File: src/rtl/clk_gen_multi.sv
// rtl/clk_gen_multi.sv - multi-channel programmable clock generator; optional phase offset via CLK_GEN_PHASE_EN
module clk_gen_multi #(
  parameter logic [63:0] CLK_FREQUENCY = 64'd420000000,
  parameter logic [63:0] SECOND        = 64'd1000000000,
  parameter logic [63:0] UNIT          = SECOND / CLK_FREQUENCY,
  parameter int          CHANNELS      = 4,
  parameter int          RESOLUTION    = 64
) (
  input  logic                           clk,
  input  logic                           rst_n,
  input  logic [CHANNELS-1:0]            enable,
  input  logic [CHANNELS*RESOLUTION-1:0] half_period,
  input  logic [CHANNELS*RESOLUTION-1:0] phase,
  input  logic [CHANNELS-1:0]            load,
  input  logic                           sync,
  output logic [CHANNELS-1:0]            clk_out,
  output logic [CHANNELS-1:0]            overflow,
  output logic [CHANNELS-1:0]            pending
);

  localparam int W = RESOLUTION;
  // One extra bit so the increment can detect wrap-around and saturate.
  localparam logic [W:0] UNIT_EXT = (W+1)'(UNIT);

  logic [W-1:0] start_v [CHANNELS];

  logic [W-1:0] cnt_q [CHANNELS];
  logic [W-1:0] cnt_d [CHANNELS];
  logic [W-1:0] act_q [CHANNELS];
  logic [W-1:0] act_d [CHANNELS];
  logic [W-1:0] shd_q [CHANNELS];
  logic [W-1:0] shd_d [CHANNELS];
  logic [W:0]   sum   [CHANNELS];

  logic [CHANNELS-1:0] pend_q, pend_d;
  logic [CHANNELS-1:0] clk_out_q, clk_out_d;
  logic [CHANNELS-1:0] ovf_q, ovf_d;
  // Low for the first edge after reset release so that edge never toggles.
  logic armed_q, armed_d;

`ifdef CLK_GEN_PHASE_EN
  // Counter restart value comes from the per-channel phase offset.
  always_comb begin
    for (int i = 0; i < CHANNELS; i++) begin
      start_v[i] = phase[i*W +: W];
    end
  end
`else
  logic unused_phase;
  assign unused_phase = ^phase;

  // Without phase support every channel restarts its counter from zero.
  always_comb begin
    for (int i = 0; i < CHANNELS; i++) begin
      start_v[i] = '0;
    end
  end
`endif

  // Per-channel next state: sync beats disable beats normal counting; load applies last.
  always_comb begin
    armed_d   = 1'b1;
    pend_d    = pend_q;
    clk_out_d = clk_out_q;
    ovf_d     = ovf_q;
    for (int i = 0; i < CHANNELS; i++) begin
      cnt_d[i] = cnt_q[i];
      act_d[i] = act_q[i];
      shd_d[i] = shd_q[i];
      sum[i]   = {1'b0, cnt_q[i]} + UNIT_EXT;
      if (armed_q) begin
        if (sync) begin
          cnt_d[i]     = start_v[i];
          clk_out_d[i] = 1'b0;
          ovf_d[i]     = 1'b0;
        end else if (!enable[i]) begin
          cnt_d[i]     = start_v[i];
          clk_out_d[i] = 1'b0;
          ovf_d[i]     = 1'b0;
          if (pend_q[i]) begin
            act_d[i]  = shd_q[i];
            pend_d[i] = 1'b0;
          end
        end else if (cnt_q[i] >= act_q[i]) begin
          // Half-cycle complete: toggle, and only now adopt a new half-period.
          clk_out_d[i] = ~clk_out_q[i];
          cnt_d[i]     = '0;
          ovf_d[i]     = 1'b1;
          if (pend_q[i]) begin
            act_d[i]  = shd_q[i];
            pend_d[i] = 1'b0;
          end
        end else begin
          cnt_d[i] = sum[i][W] ? {W{1'b1}} : sum[i][W-1:0];
          ovf_d[i] = 1'b0;
        end
        // A load in a toggle cycle lands in the shadow and waits for the next toggle.
        if (load[i]) begin
          shd_d[i]  = half_period[i*W +: W];
          pend_d[i] = 1'b1;
        end
      end
    end
  end

  // State registers with asynchronous active-low clear.
  always_ff @(posedge clk or negedge rst_n) begin
    if (!rst_n) begin
      armed_q   <= 1'b0;
      pend_q    <= '0;
      clk_out_q <= '0;
      ovf_q     <= '0;
      for (int i = 0; i < CHANNELS; i++) begin
        cnt_q[i] <= '0;
        act_q[i] <= '0;
        shd_q[i] <= '0;
      end
    end else begin
      armed_q   <= armed_d;
      pend_q    <= pend_d;
      clk_out_q <= clk_out_d;
      ovf_q     <= ovf_d;
      for (int i = 0; i < CHANNELS; i++) begin
        cnt_q[i] <= cnt_d[i];
        act_q[i] <= act_d[i];
        shd_q[i] <= shd_d[i];
      end
    end
  end

  assign clk_out  = clk_out_q;
  assign overflow = ovf_q;
  assign pending  = pend_q;

endmodule
File: config.mk
export PLATFORM = asap7
export DESIGN_NAME = clk_gen_multi
export DESIGN_NICKNAME = d
export VERILOG_FILES = /design/src/rtl/clk_gen_multi.sv
export SDC_FILE = /design/constraint.sdc
export NUM_CORES = 2
export LEC_CHECK = 0
export ABC_AREA = 0
export BUFFER_PORTS_ARGS = -buffer_cell BUFx2_ASAP7_75t_R
export CORE_ASPECT_RATIO = 1.1
export CORE_MARGIN = 1
export CORE_UTILIZATION = 47
export CORNER = BC
export DETAILED_ROUTE_END_ITERATION = 12
export GPL_TIMING_DRIVEN = 0
export PLACE_DENSITY = 0.67
export SYNTH_ARGS = -nofsm -noshare
export SYNTH_HDL_FRONTEND = slang
export SYNTH_SLANG_ARGS = --single-unit
export TNS_END_PERCENT = 100
File: constraint.sdc
# times in ps, capacitances in fF
create_clock -name clk -period 451 [get_ports clk]
set_input_delay 45.1 -clock clk [delete_from_list [all_inputs] [get_ports clk]]
set_output_delay 45.1 -clock clk [all_outputs]
set_load 0.5 [all_outputs]
# Word-level counts from Yosys, hierarchy flattened
# Index checks and enable logic that the tools add are counted.
[op_classes] n_addsub=4 order_cmp=4 n_eq_ne=16 muxes=68 bitwise=5 reduce_logical=16
[ops] cell="two-way mux 64 bit" n=28
[ops] cell="adder 64 x 2 -> 65 bit, second input constant" n=4
[ops] cell=">= comparator 64 bit" n=4
[ops] cell="two-way mux 1 bit" n=40
[ops] cell="!= test 3 x 1 -> 1 bit, second input constant" n=8
[ops] cell="AND reduction 3 bit" n=8
[ops] cell="AND reduction 2 bit" n=8
[ops] cell="!= test 2 x 1 -> 1 bit, second input constant" n=4
[ops] cell="!= test 2 bit, second input constant" n=4
[ops] cell="inverter 1 bit" n=5
[word_totals] register_bits=781 inputBits=523 word_cells=135

# Logic depth before layout (Yosys ltp)
[logic_depth] word_depth=5 ltp_mapped=13 mapped_depth_nobuf=9

# Worst setup path before layout
# No wires, ideal clock.
[synth_path] kind="register to register" start="reg cnt_q[21] (netlist bit)" end="reg cnt_q[49] (netlist bit)" setup_time_ps=14.9 arrival_ps=331.3 t_required_ps=436.1 path_slack_ps=104.8 path_stages_with_launch=12 path_buffers=3 synth_period_minus_slack_ps=346.2 path_cell_list="DFFASRHQNx1 > OR4x1 > OR5x1 > OR3x1 > OR4x1 > OR3x1 > BUFx3 > OR2x2 > BUFx2 > BUFx3 > OAI21x1 > AO22x1"
[synth_via] elab_chain_len=5
[synth_lines] element="start: declaration" line_no="27" text="logic [W-1:0] cnt_q [CHANNELS];"
[synth_lines] element="start signal: indexed assignment" line_no="124" text="cnt_q[i] <= cnt_d[i];"
[synth_lines] element="adder 64 x 2 -> 65 bit" line_no="70" text="sum[i] = {1'b0, cnt_q[i]} + UNIT_EXT;"
[synth_lines] element="two-way mux 64 bit" line_no="94" text="cnt_d[i] = sum[i][W] ? {W{1'b1}} : sum[i][W-1:0];"
[synth_lines] element="two-way mux 64 bit (*)" line_no="84" text="end else if (cnt_q[i] >= act_q[i]) begin"
[synth_lines] element="two-way mux 64 bit (*)" line_no="76" text="end else if (!enable[i]) begin"
[synth_lines] element="two-way mux 64 bit (*)" line_no="72" text="if (sync) begin"
# Every way passes the cells marked *; elsewhere a longest branch is shown, timed or not.
# A chain may end at the register's enable or synchronous reset.

# Worst setup path in the final report
[layout_path] start="reg cnt_q[60] (netlist bit)" end="reg act_q[40] (netlist bit)"
[layout_via] elab_chain_len=3
[layout_lines] element=">= comparator 64 bit" line_no="84"
[layout_lines] element="!= test 2 x 1 -> 1 bit (no line)"
[layout_lines] element="AND reduction 3 bit (no line)"
[layout_lines] element="end signal: indexed assignment" line_no="125" text="act_q[i] <= act_d[i];"
[layout_lines] element="end: declaration" line_no="29" text="logic [W-1:0] act_q [CHANNELS];"
# No other way between the ends.

==> flow_summary.ini <==
[clock_network]
cts_tree = built
clock-root-buffer = BUFx8
numCtsBuffers = 43
clk_pin_slew_ps = 17
htree_levels = 2
clkLatencyLatePin_ps = 82
clk_path_buf_depth = 3
cts_sinks = 781

[global_route]
grt_overflow = 0
grt_max_degree = 115
track_usage_pct = 12.2
grt_pass1_wl_um = 24200
grt_pass1_vias = 45200

[sta]
finalHoldViolations = 0
finalCritPeriodShare_pct = 89.3
slew_viol_final = 22
setup_tns_ps = 0
fin_skew_ps = 10.2
finalSetupViolations = 0
grt_setup_unrepaired = no
fin_crit_ps = 403
fmax_ghz = 2.48
relSlewSlack_pct = -4.70
tightest_slew_ps = 335

[worst_setup_path]
crit_fanout = 10
arrival_ps = 464
criticalPathCategory = register to register
cp_top_family = simple AND/OR/NAND/NOR gates
start_kind = register
end_kind = register
cp_num_buf_inv = 2
crit_path_top_delay_cell = BUFx2
critical_path_required_ps = 512
max_stage_delay_ps = 45
crit_chain = BUFx2 -> XNOR2x2 -> AND4x1 -> AND3x1 -> AND4x1 -> AND5x1 -> OAI21x1 -> NAND3x1 -> NAND3x1 -> BUFx2 -> AOI22x1

[hold_path]
worstHoldPathType = input port to register

[synthesis]
synth_seq_area_share_pct = 45.6
ys_async_sr_fraction_pct = 100
avgSynthCellArea_sq_um = 0.151
synthFlopType = DFFASRHQNx1
ys_warn_count = 1
ys_ff_latch = 781
synthCells = 4300
synth.distinct_cells = 41
synth_area_sq_um = 649

[power]
powerDensity_nw_per_um2 = 8190
combPwrFrac_pct = 25.0
p_clk_share_pct = 30.5
pwr-share-seq_pct = 44.4
ir_drop_uv = 4300
p_int_mw = 4.40
power_mw = 6.48
power_leakage_nw = 401
swShare_pct = 32.1
power_switching_mw = 2.08

[floorplan]
num_rows = 144
die_y_um = 41.0
io_pins = 535
coreArea_sq_um = 1380
die_w_um = 37.4
die-area_sq_um = 1530
start_util_pct = 47.2

[layout]
fin_nets = 6720
drive_above_1_share_pct = 36.1
n_antenna_cell = 0
area_growth_pct = 22.0

[routing]
antenna_left = 0
drc = 0
wl_per_cell_um = 2.40
routed_wl_um = 15800
drt_iter0_markers = 1308
vias_per_cell = 7.54
dr.pass1.iters = 4
via_count = 49700

[placed_design]
gp_congestion = 0.595
port_buffers = 278
hpwlAfterDp_um = 11400

[run]
cap_viol_max_count = 0

[outcome]
violations = max-slew violations
status = complete, but fails checks
-- tightest hold or removal path, stage by stage --
cell and delay (ps):
BUFx2 10, BUFx2 12, BUFx2 12, AO21x1 13
BUFx2 12
-- synthesized netlist by cell type (all sizes together), types with 7 or more instances --
library cell / count / area [sq um]
INV: 397 / 17.4
BUF: 290 / 21.3
OAI21: 103 / 12.0
AND5: 14 / 1.63
AO32: 12 / 1.40
NAND3: 8 / 1.28
OR2: 63 / 5.51
AND2: 83 / 7.26
OAI22: 21 / 3.06
OR4: 131 / 13.4
NOR2: 317 / 27.7
AND4: 40 / 4.08
OA221: 12 / 2.80
DFFASRHQN: 781 / 296
OA211: 63 / 7.35
OA21: 212 / 21.6
AND3: 239 / 20.9
NAND2: 56 / 4.90
AOI211: 7 / 1.22
XNOR2: 275 / 44.1
OR5: 45 / 5.25
AOI21: 34 / 3.97
OR3: 164 / 14.3
OA31: 13 / 2.84
AO21: 443 / 38.8
AOI22: 235 / 34.3
AO221: 16 / 2.33
AO22: 129 / 16.9
OA22: 16 / 2.33
MAJ: 25 / 3.28
XOR2: 41 / 6.58
-- worst paths after layout --
kind,from,endpoint,slack (ps),depth (start not counted)
min in group asynchronous,rst_n,act_q[90],15,5
worst min-delay path,half_period[108],shd_q[172],8,5
max in group asynchronous,rst_n,shd_q[158],153,7
worst max register to register,cnt_q[60],act_q[40],48,11
worst max-delay path,cnt_q[60],act_q[40],48,11
worst min register to register,act_q[1],act_q[1],39,1
-- power groups by stage --
stage          sequential [mW]  combinational (mW)  clock, mW
2_1_floorplan             2.85                1.17          0
3_3_place_gp              3.00                1.37          0
3_5_place_dp              2.92                1.39          0
4_1_cts                   2.87                1.61       1.99
5_1_grt                   2.90                1.70       2.06
6_report                  2.88                1.62       1.98
-- cells in the final DEF, fill, tap and decap left out, types with 34 or more instances in the layout --
cell type / n
AND2x2: 83
TIEHIx1: 782
OR5x1: 45
AOI22x1: 235
OR2x2: 63
INVx1: 397
OR4x1: 131
OA211x2: 63
AND3x1: 239
BUFx2: 1348
XOR2x2: 41
OA21x2: 212
BUFx16f: 44
OR3x1: 164
AO22x1: 128
NAND2x1: 56
XNOR2x2: 275
NOR2x1: 317
OAI21x1: 103
AND4x1: 40
AOI21x1: 34
DFFASRHQNx1: 781
AO21x1: 443
-- what timing repair did --
| item | CTS | global route |
|---|---|---|
| setup buffers | 0 | 0 |
| hold buffers | 785 | 0 |
| resized for setup | 0 | 0 |
| hold endpoints to repair | 348 | 0 |
-- per-stage QoR --
stage / hold WS, ps / util, % / std cells / setup slack, ps / instance area (sq um)
2_1_floorplan: 28.2 / - / 5081 / 105 / 683
5_1_grt: 2.84 / 57.5 / 6589 / 37.2 / 791
6_report: 7.79 / 57.5 / 6589 / 48.1 / 791
3_3_place_gp: 38.4 / 51.9 / 5720 / -687 / 714
3_5_place_dp: 38.4 / 52.1 / 5727 / 59.4 / 716
4_1_cts: 0.0695 / 57.5 / 6588 / 53.3 / 791
-- metal layers --
metal | vias up | track usage, % | share of wire [%] | wire length [um]
M7 | - | 0 | 0 | 0
M6 | 0 | 0 | 0 | 0
M5 | 0 | 1.44 | 1.7 | 262
M4 | 258 | 2.69 | 11 | 1750
M3 | 3020 | 24.9 | 49 | 7780
M2 | 28300 | 30.5 | 38 | 6050
M1 | 18100 | - | - | -
-- cells by family (layout without fill, tap and decap cells) --
kind of cell | after synthesis | in the layout | synth area share (%)
AOI/OAI and AO/OA | 1326 | 1326 | 23.6
and+or+nand+nor | 1164 | 1164 | 16.5
DFF | 781 | 781 | 45.6
buffers and inverters | 687 | 1834 | 5.96
xor gates and xnor gates | 316 | 316 | 7.81
adders and majority gates | 25 | 25 | 0.506
other | 1 | 782 | 0.00674
-- state kept, by name (all words and copies together), names as in the netlist --
name and count:
act_q 256, cnt_q 256, shd_q 256, clk_out 4, overflow 4, pending 4
armed_q 1
-- cell type report --
class	instances	area, sq um
Fill cell	7155	584
Multi-Input combinational cell	2831	314
Sequential cell	781	296
Timing Repair Buffer	1071	80.4
Tie cell	782	34.2
Buffer	290	21.3
Inverter	397	17.4
Clock buffer	57	15.5
Tap cell	361	10.5
Clock inverter	19	2.13
No activity file was read; power rests on OpenSTA's default activity.
